File: src/rtl/fetch_pc_unit_if.sv
// Bundle between the fetch PC unit and its neighbours: icache, branch
// predictor, execute redirect and the IF/ID output stage.
interface fetch_pc_unit_if;
    logic        ihit;
    logic [31:0] iload;
    logic        take_br;
    logic [31:0] br_target;
    logic        stall;
    logic        redirect;
    logic [31:0] redirect_pc;
    logic        iREN;
    logic [31:0] iaddr;
    logic [1:0]  r_index;
    logic        if_valid;
    logic [31:0] if_instr;
    logic [31:0] if_pc;
    logic [31:0] if_npc;
    logic        if_pred_taken;
    logic [31:0] if_pred_target;
    logic        halted;

    modport master (
        input  ihit, iload, take_br, br_target, stall, redirect, redirect_pc,
        output iREN, iaddr, r_index, if_valid, if_instr, if_pc, if_npc,
               if_pred_taken, if_pred_target, halted
    );

    modport slave (
        output ihit, iload, take_br, br_target, stall, redirect, redirect_pc,
        input  iREN, iaddr, r_index, if_valid, if_instr, if_pc, if_npc,
               if_pred_taken, if_pred_target, halted
    );
endinterface

File: src/rtl/fetch_pc_unit.sv
// Instruction-fetch front end: owns the PC, requests the icache, consults the
// branch predictor and holds one fetched instruction for the IF/ID latch.
module fetch_pc_unit #(
    parameter logic [31:0] RESET_PC = 32'h0000_0000
) (
    input  logic              CLK,
    input  logic              RST,
    fetch_pc_unit_if.master   bus
);

    typedef enum logic {FETCH, HALTED} state_t;

    state_t      state;
    state_t      next_state;
    logic [31:0] pc;
    logic [31:0] pc_plus4;
    logic        fetch_en;
    logic        accept;
    logic        is_halt;

    logic        if_valid;
    logic [31:0] if_instr;
    logic [31:0] if_pc;
    logic [31:0] if_npc;
    logic        if_pred_taken;
    logic [31:0] if_pred_target;

    assign pc_plus4 = pc + 32'd4;
    assign is_halt  = (bus.iload[31:26] == 6'b111111);

    always_ff @(posedge CLK) begin
        if (RST) state <= FETCH;
        else     state <= next_state;
    end

    // No path from ihit into iREN: the request only depends on state, stall and redirect.
    always_comb begin
        next_state = state;
        fetch_en   = !RST && (state == FETCH) && !bus.redirect && (!if_valid || !bus.stall);
        accept     = fetch_en && bus.ihit;
        if (bus.redirect)
            next_state = FETCH;
        else if (accept && is_halt)
            next_state = HALTED;
    end

    always_ff @(posedge CLK) begin
        if (RST) begin
            pc             <= RESET_PC & ~32'h3;
            if_valid       <= 1'b0;
            if_instr       <= '0;
            if_pc          <= '0;
            if_npc         <= '0;
            if_pred_taken  <= 1'b0;
            if_pred_target <= '0;
        end else if (bus.redirect) begin
            pc       <= bus.redirect_pc & ~32'h3;
            if_valid <= 1'b0;
        end else if (accept) begin
            if_valid       <= 1'b1;
            if_instr       <= bus.iload;
            if_pc          <= pc;
            if_npc         <= pc_plus4;
            if_pred_taken  <= bus.take_br;
            if_pred_target <= bus.br_target & ~32'h3;
            pc             <= bus.take_br ? (bus.br_target & ~32'h3) : pc_plus4;
        end else if (if_valid && !bus.stall) begin
            if_valid <= 1'b0;
        end
    end

    assign bus.iREN           = fetch_en;
    assign bus.iaddr          = pc;
    assign bus.r_index        = pc[3:2];
    assign bus.halted         = !RST && (state == HALTED);
    assign bus.if_valid       = if_valid;
    assign bus.if_instr       = if_instr;
    assign bus.if_pc          = if_pc;
    assign bus.if_npc         = if_npc;
    assign bus.if_pred_taken  = if_pred_taken;
    assign bus.if_pred_target = if_pred_target;

endmodule

File: src/flat_wrapper.sv
// flat-port wrapper written by rule: the top's interface ports become plain ports
module fetch_pc_unit_flat 
#(
    parameter logic [31:0] RESET_PC = 32'h0000_0000
)
  (CLK, RST, bus_ihit, bus_iload, bus_take_br, bus_br_target, bus_stall, bus_redirect, bus_redirect_pc, bus_iREN, bus_iaddr, bus_r_index, bus_if_valid, bus_if_instr, bus_if_pc, bus_if_npc, bus_if_pred_taken, bus_if_pred_target, bus_halted);
  fetch_pc_unit_if bus_i ();
  input  logic CLK;
  input  logic RST;
  input wire logic [$bits(bus_i.ihit)-1:0] bus_ihit;
  input wire logic [$bits(bus_i.iload)-1:0] bus_iload;
  input wire logic [$bits(bus_i.take_br)-1:0] bus_take_br;
  input wire logic [$bits(bus_i.br_target)-1:0] bus_br_target;
  input wire logic [$bits(bus_i.stall)-1:0] bus_stall;
  input wire logic [$bits(bus_i.redirect)-1:0] bus_redirect;
  input wire logic [$bits(bus_i.redirect_pc)-1:0] bus_redirect_pc;
  output wire logic [$bits(bus_i.iREN)-1:0] bus_iREN;
  output wire logic [$bits(bus_i.iaddr)-1:0] bus_iaddr;
  output wire logic [$bits(bus_i.r_index)-1:0] bus_r_index;
  output wire logic [$bits(bus_i.if_valid)-1:0] bus_if_valid;
  output wire logic [$bits(bus_i.if_instr)-1:0] bus_if_instr;
  output wire logic [$bits(bus_i.if_pc)-1:0] bus_if_pc;
  output wire logic [$bits(bus_i.if_npc)-1:0] bus_if_npc;
  output wire logic [$bits(bus_i.if_pred_taken)-1:0] bus_if_pred_taken;
  output wire logic [$bits(bus_i.if_pred_target)-1:0] bus_if_pred_target;
  output wire logic [$bits(bus_i.halted)-1:0] bus_halted;
  assign bus_i.ihit = bus_ihit;
  assign bus_i.iload = bus_iload;
  assign bus_i.take_br = bus_take_br;
  assign bus_i.br_target = bus_br_target;
  assign bus_i.stall = bus_stall;
  assign bus_i.redirect = bus_redirect;
  assign bus_i.redirect_pc = bus_redirect_pc;
  assign bus_iREN = bus_i.iREN;
  assign bus_iaddr = bus_i.iaddr;
  assign bus_r_index = bus_i.r_index;
  assign bus_if_valid = bus_i.if_valid;
  assign bus_if_instr = bus_i.if_instr;
  assign bus_if_pc = bus_i.if_pc;
  assign bus_if_npc = bus_i.if_npc;
  assign bus_if_pred_taken = bus_i.if_pred_taken;
  assign bus_if_pred_target = bus_i.if_pred_target;
  assign bus_halted = bus_i.halted;
  fetch_pc_unit #(.RESET_PC(RESET_PC)) u_core (.CLK(CLK), .RST(RST), .bus(bus_i));
endmodule
File: config.mk
export PLATFORM = asap7
export DESIGN_NAME = fetch_pc_unit_flat
export DESIGN_NICKNAME = d
export VERILOG_FILES = /design/src/rtl/fetch_pc_unit_if.sv /design/src/rtl/fetch_pc_unit.sv /design/src/flat_wrapper.sv
export SDC_FILE = /design/constraint.sdc
export NUM_CORES = 1
export LEC_CHECK = 0
export BUFFER_PORTS_ARGS = -buffer_cell BUFx2_ASAP7_75t_R
export CORE_UTILIZATION = 35
export CORNER = TC
export DETAILED_ROUTE_END_ITERATION = 10
export SYNTH_ARGS = -nofsm -noshare
export SYNTH_HDL_FRONTEND = slang
export SYNTH_SLANG_ARGS = --single-unit
File: constraint.sdc
# times in ps, capacitances in fF
create_clock -name CLK -period 514 [get_ports CLK]
set_input_delay 77.1 -clock CLK [delete_from_list [all_inputs] [get_ports CLK]]
set_output_delay 77.1 -clock CLK [all_outputs]
set_load 10 [all_outputs]
==> flow_summary_export.csv, run 1 <==
group,metric,value,unit
logic_synthesis,yosysTopAreaCellShare,40.9,%
floorplan,fp.dieH,20.0,um
logic_synthesis,yosysMostFrequentCell,"INVx1",
logic_synthesis,synth_top_cell_by_area,"DFFHQNx1",
cts,cts_resized,0,
cts,clk_transition_reported_paths,17,ps
detailed_routing,routedLengthm2,1350,um
detailed_routing,drt_first_pass_iters,4,
logic_synthesis,syn_avg_cell_area,0.124,sq um
cells_and_area,drive_gt1_share,42.7,%
floorplan,initial_utilization,35.5,%
worst_setup_path,worst-r2r-cell-count,5,
cts,numCtsBuffers,17,
global_route,grt_max_degree,103,
logic_synthesis,async_reset_ff_share,0,%
worst_hold_path,hold_path_depth,3,
cells_and_area,area_growth,20.3,%
logic_synthesis,ys_ff_latch,159,
floorplan,die_area,400,sq um
power,clkPwrFrac,39.0,%
cts,cts_tree,"built",
power,combPwrFrac,20.4,%
sta,period_share,79.2,%
cells_and_area,fillers,1699,
worst_hold_path,hold_path_end,"u_core.bus.iaddr[20]",
sta,hold_viol_final,0,
floorplan,core,319,sq um
power,seqPwrFrac,40.6,%
sta,rsz0062_at_grt,"no",
detailed_routing,num_vias,9354,
worst_hold_path,min_from,"bus_redirect_pc[20]",
worst_setup_path,cp.arrival,330,ps
outcome,status,"completed",
logic_synthesis,yosysWarnings,1,
placement,place_inst,1227,
placement,dp_hpwl,2270,um
logic_synthesis,yosysSeqAreaShare,40.9,%
logic_synthesis,synthCells,916,
detailed_routing,wl_per_cell,2.54,um
logic_synthesis,yosys-top-cells-count,"INVx1, DFFHQNx1, AO21x1, OA211x2, BUFx2",
detailed_routing,drtIter0Drc,235,
sta,fin_crit,407,ps
sta,drv_slew,0,
cts,numClockSinks,159,
global_route,grt_pass1_wl,4750,um
logic_synthesis,synth_ff_type,"DFFHQNx1",
worst_setup_path,start_kind,"input port",
power,intPower,696,uW
sta,max_freq,2460,MHz
sta,relSlewSlack,36.7,%
sta,finClkSkew,5.94,ps
cells_and_area,final_net_count,1216,
cells_and_area,diodes,0,
placement,gp_congestion,0.562,
cells_and_area,stdcell_count,1259,
detailed_routing,m4_length,373,um
worst_setup_path,endpoint_kind,"output port",
power,sw_frac_of_total,30.1,%
cts,cts_hold_buf,0,
cts,cts_buffer_depth,2,
cts,clk_latency,86,ps
worst_setup_path,r2r_end,"u_core.bus.iaddr[27]",
power,peakVddDrop,0.00214,V
worst_setup_path,r2r_slack,171,ps
worst_hold_path,hp-class,"input port to flip-flop",
worst_setup_path,critical_path_class,"input port to output port",
global_route,grt.total_usage,9.46,%
detailed_routing,ant_nets,0,
sta,tightest_slew,203,ps
power,power_switching,299,uW
global_route,grt_pass1_vias,8149,
floorplan,die_w,20.0,um
floorplan,rows,66,
worst_setup_path,cp.required,437,ps
power,p_leak,0.127,uW
floorplan,io_pins,268,
detailed_routing,dr_wl_m3,1350,um
detailed_routing,vias_per_cell,7.43,
detailed_routing,drc,0,
global_route,gr-total-overflow,0,
cts,cts_root_buffer,"BUFx4",
logic_synthesis,netlist_top_cells_area,"DFFHQNx1, OA211x2, AO21x1",
placement,port-buffer-count,261,
flow_run,timing.max_cap.violations,0,
worst_setup_path,timing.rr.start,"u_core.bus.iaddr[2]",
logic_synthesis,netlist_area,113,sq um
detailed_routing,wl,3200,um
worst_setup_path,cp_max_fo,35,
sta,setup_tns,0,ps
cts,postCtsSetupRepairBufs,0,
cts,htreeDepth,4,
power,power_per_cell_area,7300,nW/um^2
logic_synthesis,synth.distinct_cells,34,
sta,setup_violations,0,
[kinds of logic (layout without fill, tap and decap cells)]
group / Yosys count / in the layout / share of synthesized area, %
AOI/OAI and AO/OA: 309 / 309 / 30.4
xor gates and xnor gates: 9 / 9 / 1.29
buffers and inverters: 260 / 470 / 12.8
DFF: 159 / 159 / 40.9
other: 1 / 2 / 0.0386
and+or+nand+nor: 178 / 178 / 14.6
[area by class of cell]
cell class	count	area, sq um	share of cell area (%)
multi-input cells	496	52.5	38.5
flip-flops and latches	159	46.4	34.0
repair buffers	271	20.0	14.7
inverters	167	7.33	5.38
clock buffers	24	5.55	4.07
well taps	132	3.85	2.82
clock inverters	8	0.671	0.492
tie cells	2	0.0875	0.0642
[cells in the final DEF (no fill, tap or decap), types with 3 or more instances in the layout]
cell type / Yosys / layout
AOI21x1: 8 / 8
NAND2x1: 16 / 16
BUFx10: 0 / 17
OA211x2: 104 / 104
INVx1: 167 / 166
AND2x2: 26 / 26
NOR3x1: 3 / 3
OA21x2: 22 / 22
AOI211x1: 6 / 6
OAI21x1: 7 / 7
DFFHQNx1: 159 / 159
INVx3: 0 / 6
OR4x2: 3 / 3
AO221x1: 18 / 18
OR3x1: 32 / 32
XNOR2x2: 7 / 7
BUFx2: 83 / 260
AO32x1: 21 / 21
OR2x2: 5 / 5
BUFx24: 0 / 4
NOR2x1: 25 / 25
AND3x1: 26 / 26
OR4x1: 16 / 16
AND4x1: 21 / 21
INVx5: 0 / 3
OA31x2: 6 / 6
BUFx3: 5 / 9
AO21x1: 111 / 111
AOI221x1: 5 / 5
[flip-flops by register name, indices dropped and copies added (netlist names)]
name / flops
u_core.bus.if_pred_target: 30
u_core.bus.if_instr: 32
u_core.bus.if_pred_taken: 1
u_core.bus.if_valid: 1
u_core.bus.if_pc: 32
u_core.bus.iaddr: 32
u_core.state: 1
u_core.bus.if_npc: 30
[how the worst max path moves through the flow]
stage / slack [ps] / endpoint / from
floorplan: 193 / bus_iREN / RST
global placement: 87 / u_core.bus.iaddr[5] / RST
detailed placement: 86 / u_core.bus.iaddr[5] / RST
CTS: 110 / bus_iREN / RST
global route: 95 / bus_iREN / RST
finish: 107 / bus_iREN / RST
[power groups by stage]
stage                     logic, uW  registers (uW)  clock network [uW]
final                           203             404                 388
after global routing            210             404                 404
after CTS                       204             404                 392
after detailed placement        203             416                   0
after global placement          203             416                   0
after floorplan                 165             412                   0
[layer usage]
| layer | vias up | GRT usage, % | part of all wire (%) |
|---|---|---|---|
| M3 | 635 | 16.0 | 42 |
| M1 | 3552 | - | - |
| M7 | - | 0 | 0 |
| M2 | 5029 | 23.2 | 42 |
| M6 | 0 | 0 | 0 |
| M5 | 2 | 3.06 | 4.2 |
| M4 | 136 | 4.51 | 12 |
[critical path, stage by stage]
cell and delay [ps]:
BUFx2 54, NOR2x2 30, OA211x2 55, BUFx3 49, BUFx2 53
[per-stage QoR]
step / setup WS (ps) / hold WS [ps] / power, uW / cell area, sq um / util (%)
6_report: 107 / 17.8 / 995 / 136 / 42.7
3_3_place_gp: 86.7 / 61.8 / 619 / 130 / 40.7
5_1_grt: 95.5 / 11.9 / 1020 / 136 / 42.7
2_1_floorplan: 193 / 60.0 / 576 / 113 / -
4_1_cts: 110 / 14.2 / 1000 / 136 / 42.7
3_5_place_dp: 85.8 / 61.7 / 619 / 130 / 40.7
Power figures use the tool's default switching activity.
==> run 2: changes to the inputs <==
==> constraint.sdc (replaced) <==
# times in ps, capacitances in fF
create_clock -name CLK -period 340 [get_ports CLK]
set_input_delay 51 -clock CLK [delete_from_list [all_inputs] [get_ports CLK]]
set_output_delay 51 -clock CLK [all_outputs]
set_load 10 [all_outputs]
==> run 2 against run 1 <==
Compared with the run above:
- combinational power up 64%
- register-to-register slack worse by 130 ps
- utilization up 2.2 points
- total power up 50%
- setup slack worse by 96 ps
- count of clock-buffer cells in the layout up 2
- wire length up 2.5%
- clock power up 42%
- flip-flop and latch count unchanged
- critical endpoint unchanged
- largest cell class unchanged
==> flow_summary_export.csv, run 2 (same netlist as run 1, synthesis figures left out) <==
group,metric,value,unit
outcome,status,"completed",
sta,max_freq,3040,MHz
floorplan,rows,66,
power,combPwrFrac,22.4,%
worst_setup_path,start_kind,"flip-flop",
power,seqPwrFrac,40.7,%
cts,clk_transition_reported_paths,15,ps
flow_run,timing.max_cap.violations,0,
sta,period_share,96.8,%
detailed_routing,dr_wl_m3,1420,um
worst_setup_path,r2r_end,"u_core.bus.if_npc[19]",
cts,cts_root_buffer,"BUFx4",
cts,clk_latency,86,ps
sta,rsz0062_at_grt,"no",
floorplan,io_pins,268,
detailed_routing,drt_first_pass_iters,4,
worst_setup_path,cp.required,289,ps
detailed_routing,wl,3280,um
floorplan,fp.dieH,20.0,um
cells_and_area,utilization,44.9,%
floorplan,die_area,400,sq um
cts,cts_buffer_depth,2,
sta,hold_viol_final,0,
detailed_routing,ant_nets,0,
sta,drv_slew,0,
worst_hold_path,hp-class,"input port to flip-flop",
cells_and_area,finalInstanceArea,144,sq um
power,p_leak,0.136,uW
power,intPower,1050,uW
cells_and_area,final_net_count,1307,
detailed_routing,drc,0,
placement,dp_hpwl,2330,um
cells_and_area,stdcell_count,1349,
power,sw_frac_of_total,29.9,%
detailed_routing,num_vias,9883,
worst_setup_path,cp.arrival,278,ps
worst_setup_path,r2r_slack,38,ps
sta,setup_violations,0,
detailed_routing,drtIter0Drc,193,
power,clkPwrFrac,36.9,%
cts,cts_tree,"built",
sta,tightest_slew,178,ps
cells_and_area,multi_input_area,52.5,sq um
cells_and_area,area_growth,26.7,%
floorplan,die_w,20.0,um
cells_and_area,final_common_cell,"BUFx2",
floorplan,core,319,sq um
worst_setup_path,cp_max_fo,84,
worst_setup_path,endpoint_kind,"output port",
placement,place_area,132,sq um
sta,setup_tns,0,ps
cells_and_area,fillers,1650,
cts,numClockSinks,159,
detailed_routing,routedLengthm2,1370,um
sta,fin_crit,329,ps
placement,port-buffer-count,261,
cells_and_area,final_cell_mix,"BUFx2, INVx1, DFFHQNx1, AO21x1, OA211x2",
global_route,grt.total_usage,9.77,%
sta,relSlewSlack,44.3,%
global_route,gr-total-overflow,0,
cells_and_area,diodes,0,
placement,gp_congestion,0.565,
floorplan,initial_utilization,35.5,%
detailed_routing,m4_length,379,um
power,power_per_cell_area,10400,nW/um^2
placement,place_inst,1247,
global_route,grt_pass1_wl,4940,um
cells_and_area,drive_gt1_share,46.9,%
global_route,grt_max_degree,85,
sta,finClkSkew,5.69,ps
worst_setup_path,endpoint,"bus_iREN",
detailed_routing,vias_per_cell,7.33,
worst_setup_path,critical_path_class,"flip-flop to output port",
worst_setup_path,timing.rr.start,"u_core.bus.iaddr[10]",
detailed_routing,wl_per_cell,2.43,um
cts,numCtsBuffers,17,
cts,htreeDepth,4,
power,peakVddDrop,0.00350,V
cells_and_area,regArea,46.4,sq um
global_route,grt_pass1_vias,8833,
power,power_switching,445,uW
worst_setup_path,worst-r2r-cell-count,6,
worst_setup_path,cp-startpoint,"u_core.state",
## run 2: layout make-up
class                      count  share of cell area (%)
inverter                     167                    5.11
clock buffer                  26                    3.74
timing repair buffer         362                    19.3
tap                          132                    2.68
sequential                   159                    32.3
multi-input combinational    496                    36.6
tie                            2                  0.0609
clock inverter                 5                   0.274
## run 2: worst min path at each step
stage / from / end / slack (ps) / depth (start not counted)
after global placement: u_core.bus.if_npc[22] / u_core.bus.if_npc[22] / 62 / 2
final: bus_stall / u_core.bus.if_valid / 6 / 3
after detailed placement: u_core.bus.if_npc[19] / u_core.bus.if_npc[19] / 61 / 2
after global routing: bus_stall / u_core.bus.if_valid / 0.1 / 3
after floorplan: u_core.bus.iaddr[0] / u_core.bus.iaddr[0] / 60 / 2
after CTS: bus_stall / u_core.bus.if_valid / 0.8 / 3
## run 2: what timing repair did
action                     4_1_cts  5_1_grt
hold endpoints to repair        71        0
hold buffers                    70        0
setup buffers                    1        0
setup endpoints to repair        1        1
resized for setup                4        1
pin swaps                        1        0
## run 2: critical path, stage by stage, from the launching register on
cell	delay (ps)
DFFHQNx1	60
OA211x2	50
BUFx16f	33
BUFx6f	36
## run 2: stage by stage
stage / worst slack (ps) / hold WS, ps / power, uW
after global placement: 37.9 / 62.0 / 943
final: 11.0 / 5.84 / 1490
after detailed placement: 36.5 / 61.5 / 943
after CTS: 7.44 / 0.783 / 1500
after global routing: 0.371 / 0.146 / 1530
after floorplan: 45.7 / 60.0 / 871
## run 2: layer usage
layer / track usage [%] / vias up / share of wire, %
M1: - / 3732 / -
M2: 24.1 / 5316 / 42
M3: 16.9 / 691 / 43
M4: 4.12 / 142 / 12
M5: 2.94 / 2 / 3.7
M6: 0 / 0 / 0
M7: 0 / - / 0
## run 2: power by group through the flow
stage          Sequential (uW)  Clock [uW]  Combinational (uW)
2_1_floorplan              623           0                 249
3_3_place_gp               624           0                 318
3_5_place_dp               624           0                 319
4_1_cts                    607         557                 334
5_1_grt                    607         573                 346
6_report                   607         551                 333
==> run 3: changes to the inputs <==
==> constraint.sdc (replaced) <==
# times in ps, capacitances in fF
create_clock -name CLK -period 280 [get_ports CLK]
set_input_delay 42 -clock CLK [delete_from_list [all_inputs] [get_ports CLK]]
set_output_delay 42 -clock CLK [all_outputs]
set_load 10 [all_outputs]
==> run 3 against run 2 <==
Compared with the run above:
- the flow now finishes with violations (negative setup slack)
- critical path depth up 3
- sequential share of layout area down 2.7 points
- final area up 9.3%
- critical endpoint is now u_core.bus.if_npc[11]
- largest power group is now the clock network
==> flow_summary_export.csv, run 3 (same netlist as run 1, synthesis figures left out) <==
group,metric,value,unit
worst_setup_path,cpPeakStageDelay,69,ps
sta,fin_crit,286,ps
worst_setup_path,r2r_end,"u_core.bus.if_npc[11]",
floorplan,die_area,400,sq um
placement,place_area,138,sq um
floorplan,initial_utilization,35.5,%
sta,tightest_slew,143,ps
flow_run,timing.max_cap.violations,0,
worst_setup_path,endpoint_kind,"flip-flop",
detailed_routing,num_vias,10316,
floorplan,die_w,20.0,um
sta,hold_viol_final,0,
placement,gp_congestion,0.570,
worst_setup_path,path_cells,"OR5x1 > BUFx3 > OR4x1 > OAI21x1 > AND3x1 > OA21x2",
floorplan,core,319,sq um
cells_and_area,drive_gt1_share,52.0,%
worst_setup_path,timing.rr.start,"u_core.bus.iaddr[6]",
detailed_routing,wl_per_cell,2.31,um
worst_setup_path,cp.arrival,357,ps
detailed_routing,ant_nets,0,
sta,relSlewSlack,55.4,%
detailed_routing,wl,3400,um
cts,htreeDepth,4,
worst_setup_path,crit_family,"simple AND/OR/NAND/NOR gates",
worst_setup_path,critical_path_class,"flip-flop to flip-flop",
detailed_routing,drtIter0Drc,200,
floorplan,rows,66,
cts,cts_root_buffer,"BUFx4",
power,peakVddDrop,0.00415,V
worst_setup_path,endpoint,"u_core.bus.if_npc[11]",
worst_setup_path,worst-r2r-cell-count,6,
floorplan,fp.dieH,20.0,um
sta,rsz0062_at_grt,"yes",
sta,finClkSkew,7.16,ps
worst_setup_path,cp-startpoint,"u_core.bus.iaddr[6]",
global_route,grt_pass1_vias,9044,
cells_and_area,final_cell_mix,"BUFx2, INVx1, DFFHQNx1, AO21x1, OA211x2",
sta,max_freq,3490,MHz
sta,drv_slew,0,
cells_and_area,diodes,0,
detailed_routing,dr_wl_m3,1480,um
placement,dp_slack,-16.5,ps
worst_setup_path,cp_max_fo,7,
worst_setup_path,slowest_stage,"OR5x1",
cells_and_area,final_net_count,1427,
cts,numClockSinks,159,
outcome,violations,"negative setup slack",
detailed_routing,drt_first_pass_iters,4,
placement,dp_hpwl,2420,um
global_route,gr-total-overflow,0,
power,power_per_cell_area,12400,nW/um^2
outcome,status,"finished, violations left",
worst_setup_path,start_kind,"flip-flop",
worst_hold_path,hp-class,"input port to flip-flop",
floorplan,io_pins,268,
cells_and_area,finalInstanceArea,157,sq um
detailed_routing,drc,0,
cts,cts_buffer_depth,2,
worst_setup_path,r2r_slack,-6,ps
sta,period_share,102,%
placement,port-buffer-count,261,
sta,fin_ws,-6.12,ps
detailed_routing,vias_per_cell,7.02,
worst_setup_path,cp.required,351,ps
global_route,grt_max_degree,63,
cts,cts_tree,"built",
detailed_routing,routedLengthm2,1440,um
power,p_leak,0.158,uW
detailed_routing,m4_length,364,um
cts,clk_transition_reported_paths,20,ps
global_route,grt.total_usage,9.87,%
sta,setup_violations,7,
cells_and_area,final_common_cell,"BUFx2",
cts,numCtsBuffers,17,
cells_and_area,area_growth,38.4,%
worst_setup_path,crit_buf_inv,1,
global_route,grt_pass1_wl,5000,um
worst_setup_path,path_depth,6,
cts,clk_latency,88,ps
## run 3: cell count changes in the layout (fill, tap and decap cells not counted), sizes merged
cell	previous run	this run
BUF	388	509
INV	172	171
CKINVDC	0	1
## run 3: area by class of cell
class                      instances  area, sq um
clock buffer                      27         6.31
sequential                       159         46.4
clock inverter                     5        0.671
multi-input combinational        496         52.5
inverter                         167         7.38
tap                              132         3.85
fill                            1632          163
tie                                2       0.0875
timing repair buffer             482         39.7
## run 3: power breakdown
part / switching, uW / leakage, uW / internal, uW / total (uW)
clock: 282 / 0.0102 / 486 / 768
combinational: 272 / 0.112 / 180 / 452
sequential: 14.2 / 0.0354 / 716 / 731
total: 568 / 0.158 / 1380 / 1950
## run 3: per-layer routing
layer	track usage, %	up-vias	share of wire, %
M7	0	-	0
M6	0	0	0
M5	2.91	0	3.5
M4	3.88	144	11
M3	17.0	676	44
M2	24.8	5522	42
M1	-	3974	-
## run 3: worst min path at each step
stage,end,start,cells after the start
5_1_grt,u_core.bus.if_instr[27],bus_iload[27],3
3_3_place_gp,u_core.bus.iaddr[0],u_core.bus.iaddr[0],2
3_5_place_dp,u_core.bus.if_npc[22],u_core.bus.if_npc[22],2
4_1_cts,u_core.bus.if_instr[25],bus_iload[25],3
2_1_floorplan,u_core.bus.iaddr[21],bus_redirect_pc[21],2
6_report,u_core.bus.if_instr[27],bus_iload[27],3
## run 3: timing repair
item	4_1_cts	5_1_grt
hold buffers	88	36
endpoints found under the hold margin	84	36
endpoints found under the setup margin	24	77
cloned	1	1
pin swaps	6	12
gates resized for setup	18	35
setup buffers	8	7
## run 3: stage by stage
stage | instances | hold WS [ps] | power (uW) | TNS [ps] | util, %
3_5_place_dp | 1298 | 63.0 | 1160 | -107 | 43.1
2_1_floorplan | 917 | 54.0 | 1060 | -52.8 | -
6_report | 1470 | 4.12 | 1950 | -16.3 | 49.1
4_1_cts | 1426 | 0.144 | 1940 | -39.4 | 47.7
3_3_place_gp | 1298 | 62.2 | 1160 | -96.8 | 43.1
5_1_grt | 1470 | -0.575 | 1990 | -141 | 49.1
## run 3: worst reg2reg max path, delay by kind of cell, from the launching register on
kind	cells	stage delay (ps)
AO/OA/AOI/OAI	2	38
buffers and inverters	1	32
flip-flops	1	62
AND/OR/NAND/NOR	3	139
